--- src/rtl/mma_pkg.sv ---
// Shared constants and types for the matrix-multiply accelerator lanes.
// Used by the operand sequencer and its operand buffer.
package mma_pkg;

    localparam int DATA_W = 8;
    localparam int ACC_W  = 16;

    typedef enum logic [2:0] {
        IDLE,
        CLEAR,
        STREAM,
        DRAIN,
        HOLD
    } seq_state_t;

    localparam logic BANK_A = 1'b0;
    localparam logic BANK_B = 1'b1;

endpackage

--- src/rtl/mac_operand_buffer.sv ---
// Two-bank operand register file (row vector A, column vector B) with one
// write port and two combinational read ports sharing a single index.
module mac_operand_buffer #(
    parameter int VEC_LEN = 4,
    parameter int DATA_W  = mma_pkg::DATA_W
) (
    input  logic                       clk,
    input  logic                       reset,
    input  logic                       wr_en,
    input  logic                       wr_sel,
    input  logic [$clog2(VEC_LEN)-1:0] wr_addr,
    input  logic [DATA_W-1:0]          wr_data,
    input  logic [$clog2(VEC_LEN)-1:0] rd_idx,
    output logic [DATA_W-1:0]          rd_a,
    output logic [DATA_W-1:0]          rd_b
);
    import mma_pkg::*;

    logic [DATA_W-1:0] bank_a [VEC_LEN];
    logic [DATA_W-1:0] bank_b [VEC_LEN];

    // Addresses past VEC_LEN-1 are only reachable for non-power-of-two lengths.
    always_ff @(posedge clk or negedge reset) begin
        if (!reset) begin
            for (int i = 0; i < VEC_LEN; i++) begin
                bank_a[i] <= '0;
                bank_b[i] <= '0;
            end
        end else if (wr_en && (int'(wr_addr) < VEC_LEN)) begin
            if (wr_sel == BANK_A) begin
                bank_a[wr_addr] <= wr_data;
            end else begin
                bank_b[wr_addr] <= wr_data;
            end
        end
    end

    assign rd_a = bank_a[rd_idx];
    assign rd_b = bank_b[rd_idx];

endmodule

--- src/rtl/mac_operand_sequencer.sv ---
// Feeds one dot-product lane: clears the external MAC, streams A/B pairs into
// it one per cycle, then captures the accumulator behind a valid/ready hold.
module mac_operand_sequencer #(
    parameter int VEC_LEN = 4,
    parameter int DATA_W  = mma_pkg::DATA_W,
    parameter int ACC_W   = mma_pkg::ACC_W,
    parameter int MAC_LAT = 1
) (
    input  logic                       clk,
    input  logic                       reset,
    input  logic                       wr_en,
    input  logic                       wr_sel,
    input  logic [$clog2(VEC_LEN)-1:0] wr_addr,
    input  logic [DATA_W-1:0]          wr_data,
    input  logic                       start,
    output logic                       busy,
    output logic                       mac_clear,
    output logic                       mac_enable,
    output logic [DATA_W-1:0]          mac_a,
    output logic [DATA_W-1:0]          mac_b,
    input  logic [ACC_W-1:0]           mac_acc,
    output logic [ACC_W-1:0]           result,
    output logic                       result_valid,
    input  logic                       result_ready
);
    import mma_pkg::*;

    localparam int AW  = $clog2(VEC_LEN);
    localparam int DCW = (MAC_LAT > 1) ? $clog2(MAC_LAT) : 1;
    localparam logic [AW-1:0]  IDX_LAST   = AW'(VEC_LEN - 1);
    localparam logic [DCW-1:0] DRAIN_LAST = DCW'(MAC_LAT - 1);

    seq_state_t        state, state_nxt;
    logic [AW-1:0]     idx, idx_nxt;
    logic [DCW-1:0]    drain_cnt, drain_nxt;
    logic              clear_nxt, enable_nxt, valid_nxt;
    logic [DATA_W-1:0] a_nxt, b_nxt;
    logic [ACC_W-1:0]  result_nxt;

    logic              buf_wr_en;
    logic [AW-1:0]     rd_idx;
    logic [DATA_W-1:0] rd_a, rd_b;

    // Operands may only change while no run is using them.
    assign buf_wr_en = wr_en && (state == IDLE);

    // Read one element ahead so the registered mac_a/mac_b carry no bubble.
    assign rd_idx = (state == STREAM && idx != IDX_LAST) ? idx + 1'b1 : '0;

    mac_operand_buffer #(
        .VEC_LEN (VEC_LEN),
        .DATA_W  (DATA_W)
    ) u_buffer (
        .clk     (clk),
        .reset   (reset),
        .wr_en   (buf_wr_en),
        .wr_sel  (wr_sel),
        .wr_addr (wr_addr),
        .wr_data (wr_data),
        .rd_idx  (rd_idx),
        .rd_a    (rd_a),
        .rd_b    (rd_b)
    );

    always_comb begin
        state_nxt  = state;
        idx_nxt    = idx;
        drain_nxt  = drain_cnt;
        clear_nxt  = 1'b0;
        enable_nxt = 1'b0;
        a_nxt      = '0;
        b_nxt      = '0;
        result_nxt = result;
        valid_nxt  = result_valid;
        case (state)
            IDLE: begin
                if (start) begin
                    state_nxt = CLEAR;
                    clear_nxt = 1'b1;
                end
            end
            CLEAR: begin
                state_nxt  = STREAM;
                idx_nxt    = '0;
                enable_nxt = 1'b1;
                a_nxt      = rd_a;
                b_nxt      = rd_b;
            end
            STREAM: begin
                if (idx == IDX_LAST) begin
                    state_nxt = DRAIN;
                    drain_nxt = '0;
                end else begin
                    idx_nxt    = idx + 1'b1;
                    enable_nxt = 1'b1;
                    a_nxt      = rd_a;
                    b_nxt      = rd_b;
                end
            end
            DRAIN: begin
                // The last enabled edge needs MAC_LAT cycles to reach acc_out.
                if (drain_cnt == DRAIN_LAST) begin
                    state_nxt  = HOLD;
                    result_nxt = mac_acc;
                    valid_nxt  = 1'b1;
                end else begin
                    drain_nxt = drain_cnt + 1'b1;
                end
            end
            HOLD: begin
                if (result_ready) begin
                    state_nxt = IDLE;
                    idx_nxt   = '0;
                    valid_nxt = 1'b0;
                end
            end
            default: state_nxt = IDLE;
        endcase
    end

    always_ff @(posedge clk or negedge reset) begin
        if (!reset) begin
            state        <= IDLE;
            idx          <= '0;
            drain_cnt    <= '0;
            busy         <= 1'b0;
            mac_clear    <= 1'b0;
            mac_enable   <= 1'b0;
            mac_a        <= '0;
            mac_b        <= '0;
            result       <= '0;
            result_valid <= 1'b0;
        end else begin
            state        <= state_nxt;
            idx          <= idx_nxt;
            drain_cnt    <= drain_nxt;
            busy         <= (state_nxt != IDLE);
            mac_clear    <= clear_nxt;
            mac_enable   <= enable_nxt;
            mac_a        <= a_nxt;
            mac_b        <= b_nxt;
            result       <= result_nxt;
            result_valid <= valid_nxt;
        end
    end

endmodule

--- config.mk ---
export PLATFORM = asap7
export DESIGN_NAME = mac_operand_sequencer
export DESIGN_NICKNAME = d
export VERILOG_FILES = /design/src/rtl/mma_pkg.sv /design/src/rtl/mac_operand_buffer.sv /design/src/rtl/mac_operand_sequencer.sv
export SDC_FILE = /design/constraint.sdc
export NUM_CORES = 1
export LEC_CHECK = 0
export BUFFER_PORTS_ARGS = -buffer_cell BUFx2_ASAP7_75t_R
export CAP_MARGIN = 20
export CORE_ASPECT_RATIO = 1.5
export CORE_MARGIN = 0.5
export CORE_UTILIZATION = 47
export CORNER = BC
export DETAILED_ROUTE_END_ITERATION = 6
export PLACE_DENSITY = 0.68
export SYNTH_ARGS = -nofsm -noshare
export SYNTH_HDL_FRONTEND = slang
export SYNTH_HIERARCHICAL = 1
export SYNTH_MINIMUM_KEEP_SIZE = 0
export SYNTH_SLANG_ARGS = --single-unit
export TNS_END_PERCENT = 100
--- constraint.sdc ---
# times in ps, capacitances in fF
create_clock -name clk -period 428 [get_ports clk]
set_input_delay 42.8 -clock clk [delete_from_list [all_inputs] [get_ports clk]]
set_output_delay 42.8 -clock clk [all_outputs]
set_load 1 [all_outputs]
==> results.py, run 1 <==
metrics = {
    "power_and_ir_drop": {
        "p_per_area_nw_per_um2": 19080,
        "peakVddDrop_mv": 5.227,
        "leakagePower_nw": 37.75,
    },
    "layout": {
        "fill_cells": 901,
        "finalNonFillerCells": 816,
        "nets": 727,
        "drive_above_1_share": 0.2171,
        "num_antenna_cells": 0,
        "postLayoutCoreUtil": 0.5431,
        "syn_to_final_growth_pct": 14.03,
        "final_cell_area_um2": 88.63,
    },
    "clocking": {
        "postCtsSetupBuffers": 0,
        "hold_buffers": 0,
        "cts-resized-gates": 0,
        "cts_tree": "done",
        "root_buffer": "BUFx4",
        "htree_levels": 3,
        "clk_path_buf_depth": 2,
        "clk_pin_slew_worst_paths_ps": 22,
        "cts.sinks": 105,
        "cts_buffers": 9,
        "clock_latency_ps": 51,
    },
    "global_routing": {
        "grt_pass1_vias": 4976,
        "grt_pass1_wl_um": 2449,
        "grt_usage": 0.09680,
        "grt_overflow": 0,
        "grt_max_degree": 61,
    },
    "synth": {
        "yosys_warnings": 33,
        "yosysMostFrequentCell": "DFFASRHQNx1",
        "yosys-top-cells-count": "DFFASRHQNx1, INVx1, AO21x1",
        "synth_area_um2": 77.73,
        "yosysSeqAreaShare": 0.5121,
        "synth.distinct_cells": 30,
        "synth_area_leaders": "DFFASRHQNx1, AO21x1, INVx1, OA211x2, AND4x1",
        "post-synth-top-area-cell": "DFFASRHQNx1",
        "avgSynthCellArea_um2": 0.1411,
        "async_flop_share": 1.000,
        "synth-main-ff-cell": "DFFASRHQNx1",
        "synth_top_area_frac": 0.5121,
        "ys_seq_elements": 105,
        "synthCells": 551,
    },
    "setup_path": {
        "path_buf_inv": 2,
        "cp_top_family": "compound AO/OA/AOI/OAI gates",
        "start_kind": "register",
        "max_stage_delay_ps": 81,
        "arrival_ps": 352,
        "crit_type": "register to register",
        "crit_chain": "INVx3 -> AND2x2 -> AND3x1 -> INVx1 -> OA211x2 -> AO21x1 -> OA211x2",
        "crit_path_end_kind": "register",
        "critPathMaxFanout": 17,
        "cpMostUsedCell": "OA211x2",
        "slowest_stage": "DFFASRHQNx1",
        "cp.required_ps": 471,
    },
    "timing": {
        "timing.hold.ws_ps": 3.348,
        "hold_viol_final": 0,
        "period_minus_slack_ps": 309.1,
        "setup_viol": 0,
        "setup_tns_ps": 0,
        "rsz0062_at_grt": "false",
        "slew_viol_final": 0,
        "fmax_mhz": 3235,
        "finalClockSkew_ps": 4.718,
        "finalCritPeriodShare": 0.7222,
        "slew_headroom": 0.4870,
        "worst_pin_slew_ps": 164.2,
    },
    "route": {
        "drc": 0,
        "drt_iter0_drc": 205,
        "wirelength_um": 1503,
        "wl_m3_um": 798,
        "vias": 5447,
        "wl_m2_um": 530,
        "detail-route-antenna-nets": 0,
        "viasPerCell": 6.675,
        "wl_per_cell_um": 1.842,
        "wl_m4_um": 145,
        "firstDrtPassIters": 4,
    },
    "floorplanning": {
        "fp.dieW_um": 11.50,
        "io_pins": 68,
        "dieArea_um2": 192.6,
        "rows": 58,
        "core_area_um2": 163.2,
        "start_util": 0.4762,
        "die_h_um": 16.75,
    },
    "worst_hold_path": {
        "hold_path_class": "input port to register",
    },
    "run": {
        "max_cap_viol_count": 0,
    },
    "status": {
        "outcome": "completed",
    },
    "placed_design": {
        "portBuffers": 67,
        "gp_congestion": 0.5504,
        "placedInstanceArea_um2": 86.97,
        "dp.cells": 800,
        "dp_hpwl_um": 1071,
    },
}
[logic make-up after synthesis]
group	count (synthesis)	synth area share
buffers and inverters	143	0.1095
DFF	105	0.5121
AOI/OAI and AO/OA	165	0.2069
xor gates and xnor gates	1	0.002063
and+or+nand+nor	135	0.1683
other	2	0.001125
[report_power, final]
part           leakage [nW]  switching, mW  internal [mW]
registers              11.8          0.120          0.598
logic                  24.7          0.369          0.404
clock network          1.26          0.121         0.0799
[placed cells by master, fill, tap and decap left out, types with 2 or more instances in the layout]
master,count
OA21x2,13
AND2x2,5
OR3x1,6
NAND2x1,28
OA211x2,34
INVx1,100
DFFASRHQNx1,105
AO21x2,6
BUFx2,68
BUFx4,9
INVx4,2
BUFx8,2
NOR2x1,18
BUFx3,2
AO21x1,99
OR4x1,4
BUFx6f,2
AND4x1,36
OAI21x1,4
INVx3,3
TIEHIx1,105
AND5x1,16
AND3x1,17
AOI21x1,8
[per-layer routing]
| layer | GRT usage | share of wire | vias up |
|---|---|---|---|
| M1 | - | - | 2051 |
| M2 | 0.2218 | 0.35 | 3045 |
| M3 | 0.2050 | 0.53 | 320 |
| M4 | 0.02527 | 0.096 | 31 |
| M5 | 0.02267 | 0.019 | 0 |
| M6 | 0 | 0 | 0 |
| M7 | 0 | 0 | - |
[cell type report]
class | count | area [um^2] | share of cell area
Sequential cell | 105 | 39.80 | 0.4491
Multi-Input combinational cell | 301 | 29.34 | 0.3310
Timing Repair Buffer | 71 | 5.351 | 0.06037
Tie cell | 105 | 4.593 | 0.05182
Inverter | 102 | 4.505 | 0.05083
Tap cell | 116 | 3.383 | 0.03816
Clock buffer | 12 | 1.341 | 0.01513
Clock inverter | 4 | 0.3208 | 0.003619
[state kept, by name, summed over array words and instances (netlist names)]
register         cells
mac_b                8
result_valid         1
mac_enable           1
u_buffer/bank_b     32
u_buffer/bank_a     32
busy                 1
result              16
state                3
mac_clear            1
idx                  2
mac_a                8
[stage by stage]
stage	setup slack, ps	power (mW)
6_report	118.9	1.691
5_1_grt	111.5	1.752
4_1_cts	122.7	1.693
3_5_place_dp	126.5	1.499
3_3_place_gp	131.0	1.489
2_1_floorplan	190.2	1.411
[worst register-to-register path: stages, from the launching register on]
cell         delay, ps
DFFASRHQNx1         81
INVx3               18
AND2x2              18
AND3x1              47
INVx1               48
OA211x2             51
AO21x1              16
OA211x2             25
[path summary, 6_finish.rpt]
kind | startpoint | depth (start not counted) | to | slack [ps]
setup reg to reg | state[1] | 7 | mac_a[3] | 119
max in group asynchronous | reset | 2 | u_buffer/bank_a[0] | 324
min in group asynchronous | reset | 1 | busy | 15
hold / removal | start | 2 | mac_clear | 3
hold reg to reg | result[9] | 2 | result[9] | 48
setup / recovery | state[1] | 7 | mac_a[3] | 119
Note: power is estimated with default switching activity, not from simulation.
==> inputs of run 2 (changes only) <==
Settings changed: PLACE_DENSITY 0.68 to 0.71.
Clock period 428 ps to 250 ps, I/O delays scaled along.
==> results.py, run 2 (synthesis results as in run 1) <==
metrics = {
    "floorplanning": {
        "io_pins": 68,
        "rows": 58,
        "fp.dieW_um": 11.50,
        "start_util": 0.4762,
        "die_h_um": 16.75,
        "dieArea_um2": 192.6,
        "core_area_um2": 163.2,
    },
    "power_and_ir_drop": {
        "p_per_area_nw_per_um2": 31920,
        "p_seq_frac": 0.409,
        "leakagePower_nw": 39.80,
        "p_int_mw": 1.881,
        "p_sw_mw": 1.037,
        "clkPwrFrac": 0.115,
        "combPwrFrac": 0.477,
        "p_sw_frac": 0.3554,
        "peakVddDrop_mv": 11.25,
    },
    "status": {
        "outcome": "finished, violations left",
        "violations": "negative hold slack",
    },
    "placed_design": {
        "dp_hpwl_um": 1106,
        "gp_congestion": 0.5391,
        "placedInstanceArea_um2": 87.90,
        "portBuffers": 67,
    },
    "setup_path": {
        "ff2ff_path_depth": 7,
        "r2r_slack_ps": 19,
        "crit_type": "register to register",
        "r2r_end": "mac_b[2]",
        "crit_path_end_kind": "register",
        "arrival_ps": 276,
        "cp.required_ps": 295,
        "r2r-start": "idx[1]",
        "start_kind": "register",
        "critPathMaxFanout": 30,
    },
    "clocking": {
        "cts_buffers": 9,
        "htree_levels": 3,
        "postCtsSetupBuffers": 0,
        "clock_latency_ps": 48,
        "clk_pin_slew_worst_paths_ps": 21,
        "clk_path_buf_depth": 2,
        "root_buffer": "BUFx4",
        "hold_buffers": 24,
        "cts.sinks": 105,
        "cts-resized-gates": 0,
        "cts_tree": "done",
    },
    "route": {
        "drt_iter0_drc": 159,
        "detail-route-antenna-nets": 0,
        "vias": 5568,
        "firstDrtPassIters": 4,
        "wirelength_um": 1503,
        "wl_per_cell_um": 1.766,
        "drc": 0,
        "viasPerCell": 6.543,
    },
    "timing": {
        "fmax_mhz": 4336,
        "slew_headroom": 0.6175,
        "finalCritPeriodShare": 0.9226,
        "setup_viol": 0,
        "slew_viol_final": 0,
        "setup_tns_ps": 0,
        "worst_pin_slew_ps": 122.4,
        "finalClockSkew_ps": 3.121,
        "period_minus_slack_ps": 230.7,
        "timing.hold.ws_ps": -0.7964,
        "rsz0062_at_grt": "false",
        "hold_viol_final": 2,
    },
    "layout": {
        "syn_to_final_growth_pct": 17.63,
        "final_cell_area_um2": 91.43,
        "final_cell_mix": "DFFASRHQNx1, TIEHIx1, INVx1, AO21x1, BUFx2",
        "nets": 764,
        "largestRegisters": "u_buffer/bank_a (32), u_buffer/bank_b (32), result (16)",
        "drive_above_1_share": 0.2544,
        "num_antenna_cells": 0,
        "postLayoutCoreUtil": 0.5602,
    },
    "global_routing": {
        "grt_max_degree": 41,
        "grt_pass1_vias": 5152,
        "grt_usage": 0.09587,
        "grt_overflow": 0,
        "grt_pass1_wl_um": 2446,
    },
    "run": {
        "max_cap_viol_count": 0,
    },
    "worst_hold_path": {
        "hold_path_class": "input port to asynchronous set/reset pin",
    },
}
[run 2: power groups by stage]
stage | sequential, mW | combinational (mW) | clock (mW)
floorplan | 1.19 | 1.23 | 0
global placement | 1.21 | 1.35 | 0
detailed placement | 1.21 | 1.37 | 0
CTS | 1.19 | 1.39 | 0.339
global route | 1.21 | 1.46 | 0.354
finish | 1.19 | 1.39 | 0.335
[run 2: metal layers]
metal	up-vias	global-route usage	wire (um)
M1	2123	-	-
M2	3071	0.2034	516
M3	348	0.2204	835
M4	26	0.02013	128
M5	0	0.02121	22
M6	0	0	0
M7	-	0	0
[run 2: cell type report]
| cell class | count | area (um^2) |
|---|---|---|
| Clock inverter | 2 | 0.1604 |
| Multi-Input combinational cell | 301 | 29.34 |
| Clock buffer | 12 | 1.400 |
| Timing Repair Buffer | 108 | 8.252 |
| Inverter | 102 | 4.505 |
| Sequential cell | 105 | 39.80 |
| Tap cell | 116 | 3.383 |
| Fill cell | 872 | 71.78 |
| Tie cell | 105 | 4.593 |
[run 2: how the worst max path moves through the flow]
stage	depth (start not counted)	slack (ps)	endpoint	start
4_1_cts	7	24	mac_a[0]	idx[1]
2_1_floorplan	8	12	mac_a[5]	state[0]
5_1_grt	7	17	mac_b[1]	idx[1]
3_5_place_dp	7	28	mac_a[0]	idx[1]
6_report	7	19	mac_b[2]	idx[1]
3_3_place_gp	7	29	mac_a[0]	idx[1]
[run 2: through the flow]
step           power, mW  cells  setup slack (ps)
2_1_floorplan      2.415    654             12.24
3_3_place_gp       2.560    810             29.43
3_5_place_dp       2.587    810             27.96
4_1_cts            2.920    848             24.22
5_1_grt            3.018    851             16.72
6_report           2.918    851             19.35
[run 2: critical path, stage by stage (launching register included)]
cell and delay (ps):
DFFASRHQNx1 57, XOR2x2 30, AND4x2 30, BUFx6f 22, NAND2x1 9, OA211x2 27, AO21x1 15, OA211x2 25
==> inputs of run 3 (changes only) <==
Settings changed: RECOVER_POWER set to 25.
==> results.py, run 3 (synthesis results as in run 1) <==
metrics = {
    "global_routing": {
        "grt_pass1_wl_um": 2446,
        "grt_usage": 0.09587,
        "grt_pass1_vias": 5152,
        "grt_overflow": 0,
        "grt_max_degree": 41,
    },
    "setup_path": {
        "crit_path_end_kind": "register",
        "r2r_slack_ps": 19,
        "crit_type": "register to register",
        "start_kind": "register",
        "max_stage_delay_ps": 57,
        "crit_chain": "XOR2x2 -> AND4x2 -> BUFx6f -> NAND2x1 -> OA211x2 -> AO21x1 -> OA211x2",
        "slowest_stage": "DFFASRHQNx1",
        "cpMostUsedCell": "OA211x2",
        "cp.required_ps": 295,
        "arrival_ps": 276,
        "critPathMaxFanout": 30,
    },
    "route": {
        "drt_iter0_drc": 159,
        "vias": 5568,
        "wl_per_cell_um": 1.766,
        "drc": 0,
        "viasPerCell": 6.543,
        "detail-route-antenna-nets": 0,
        "wirelength_um": 1503,
        "firstDrtPassIters": 4,
    },
    "clocking": {
        "postCtsSetupBuffers": 0,
        "clk_pin_slew_worst_paths_ps": 21,
        "cts_tree": "done",
        "clock_latency_ps": 48,
        "clk_path_buf_depth": 2,
        "root_buffer": "BUFx4",
        "cts-resized-gates": 0,
        "hold_buffers": 24,
        "cts.sinks": 105,
        "htree_levels": 3,
        "cts_buffers": 9,
    },
    "status": {
        "violations": "negative hold slack",
        "outcome": "finished, violations left",
    },
    "layout": {
        "num_antenna_cells": 0,
        "drive_above_1_share": 0.2544,
        "postLayoutCoreUtil": 0.5598,
        "final_cell_mix": "DFFASRHQNx1, TIEHIx1, INVx1, AO21x1, BUFx2",
        "nets": 764,
        "largestRegisters": "u_buffer/bank_a (32), u_buffer/bank_b (32), result (16)",
        "syn_to_final_growth_pct": 17.54,
    },
    "timing": {
        "setup_tns_ps": 0,
        "rsz0062_at_grt": "false",
        "setup_viol": 0,
        "hold_viol_final": 2,
        "worst_pin_slew_ps": 131.5,
        "fmax_mhz": 4336,
        "finalClockSkew_ps": 3.121,
        "period_minus_slack_ps": 230.7,
        "finalCritPeriodShare": 0.9226,
        "timing.hold.ws_ps": -1.507,
        "slew_viol_final": 0,
        "slew_headroom": 0.5892,
    },
    "placed_design": {
        "dp_hpwl_um": 1106,
        "gp_congestion": 0.5391,
        "portBuffers": 67,
    },
    "floorplanning": {
        "core_area_um2": 163.2,
        "fp.dieW_um": 11.50,
        "dieArea_um2": 192.6,
        "start_util": 0.4762,
        "die_h_um": 16.75,
        "rows": 58,
        "io_pins": 68,
    },
    "power_and_ir_drop": {
        "peakVddDrop_mv": 11.25,
        "leakagePower_nw": 39.71,
        "p_per_area_nw_per_um2": 31940,
    },
    "worst_hold_path": {
        "hold_path_class": "input port to asynchronous set/reset pin",
    },
    "run": {
        "max_cap_viol_count": 0,
    },
}
==> run 3: cell types whose count changed in the layout (fill, tap and decap cells not counted) <==
cell and change:
BUFx2 +1, BUFx6f -1
==> run 3: power breakdown <==
group          switching [mW]  internal, mW  total (mW)
clock                   0.194         0.141       0.335
combinational           0.674         0.716        1.39
sequential              0.169          1.02        1.19
total                    1.04          1.88        2.92
==> run 3: critical path: cells and delay by family (launching register included) <==
family | cells | cell delay (ps)
compound gates | 3 | 68
flops | 1 | 57
simple gates | 2 | 39
xor+xnor | 1 | 30
buf+inv | 1 | 22
==> run 3: through the flow <==
stage | cells | cell area, um^2 | worst slack [ps] | power, mW
6_report | 851 | 91.36 | 19.35 | 2.918
2_1_floorplan | 654 | 82.23 | 12.24 | 2.415
3_3_place_gp | 810 | 87.90 | 29.43 | 2.560
5_1_grt | 851 | 91.36 | 16.72 | 3.017
3_5_place_dp | 810 | 87.90 | 27.96 | 2.587
4_1_cts | 848 | 91.21 | 24.22 | 2.920
==> run 3: layout make-up <==
| type | count | area [um^2] |
|---|---|---|
| tie | 105 | 4.593 |
| multi-input combinational | 301 | 29.34 |
| clock buffer | 12 | 1.400 |
| fill | 873 | 71.85 |
| tap | 116 | 3.383 |
| inverter | 102 | 4.505 |
| timing repair buffer | 108 | 8.179 |
| sequential | 105 | 39.80 |
| clock inverter | 2 | 0.1604 |
==> run 3: final timing paths <==
check                      startpoint                   to  depth (start not counted)
setup reg to reg               idx[1]             mac_b[2]                          7
min in group clk           wr_data[4]  u_buffer/bank_b[28]                          2
max in group asynchronous       reset   u_buffer/bank_a[3]                          3
hold reg to reg             result[7]            result[7]                          2
setup / recovery               idx[1]             mac_b[2]                          7
hold / removal                  reset            result[1]                          2
==> run 3: layer usage <==
layer	vias to the layer above	track usage	routed length [um]
M4	26	0.02013	128
M1	2123	-	-
M5	0	0.02121	22
M7	-	0	0
M2	3071	0.2034	516
M3	348	0.2204	835
M6	0	0	0
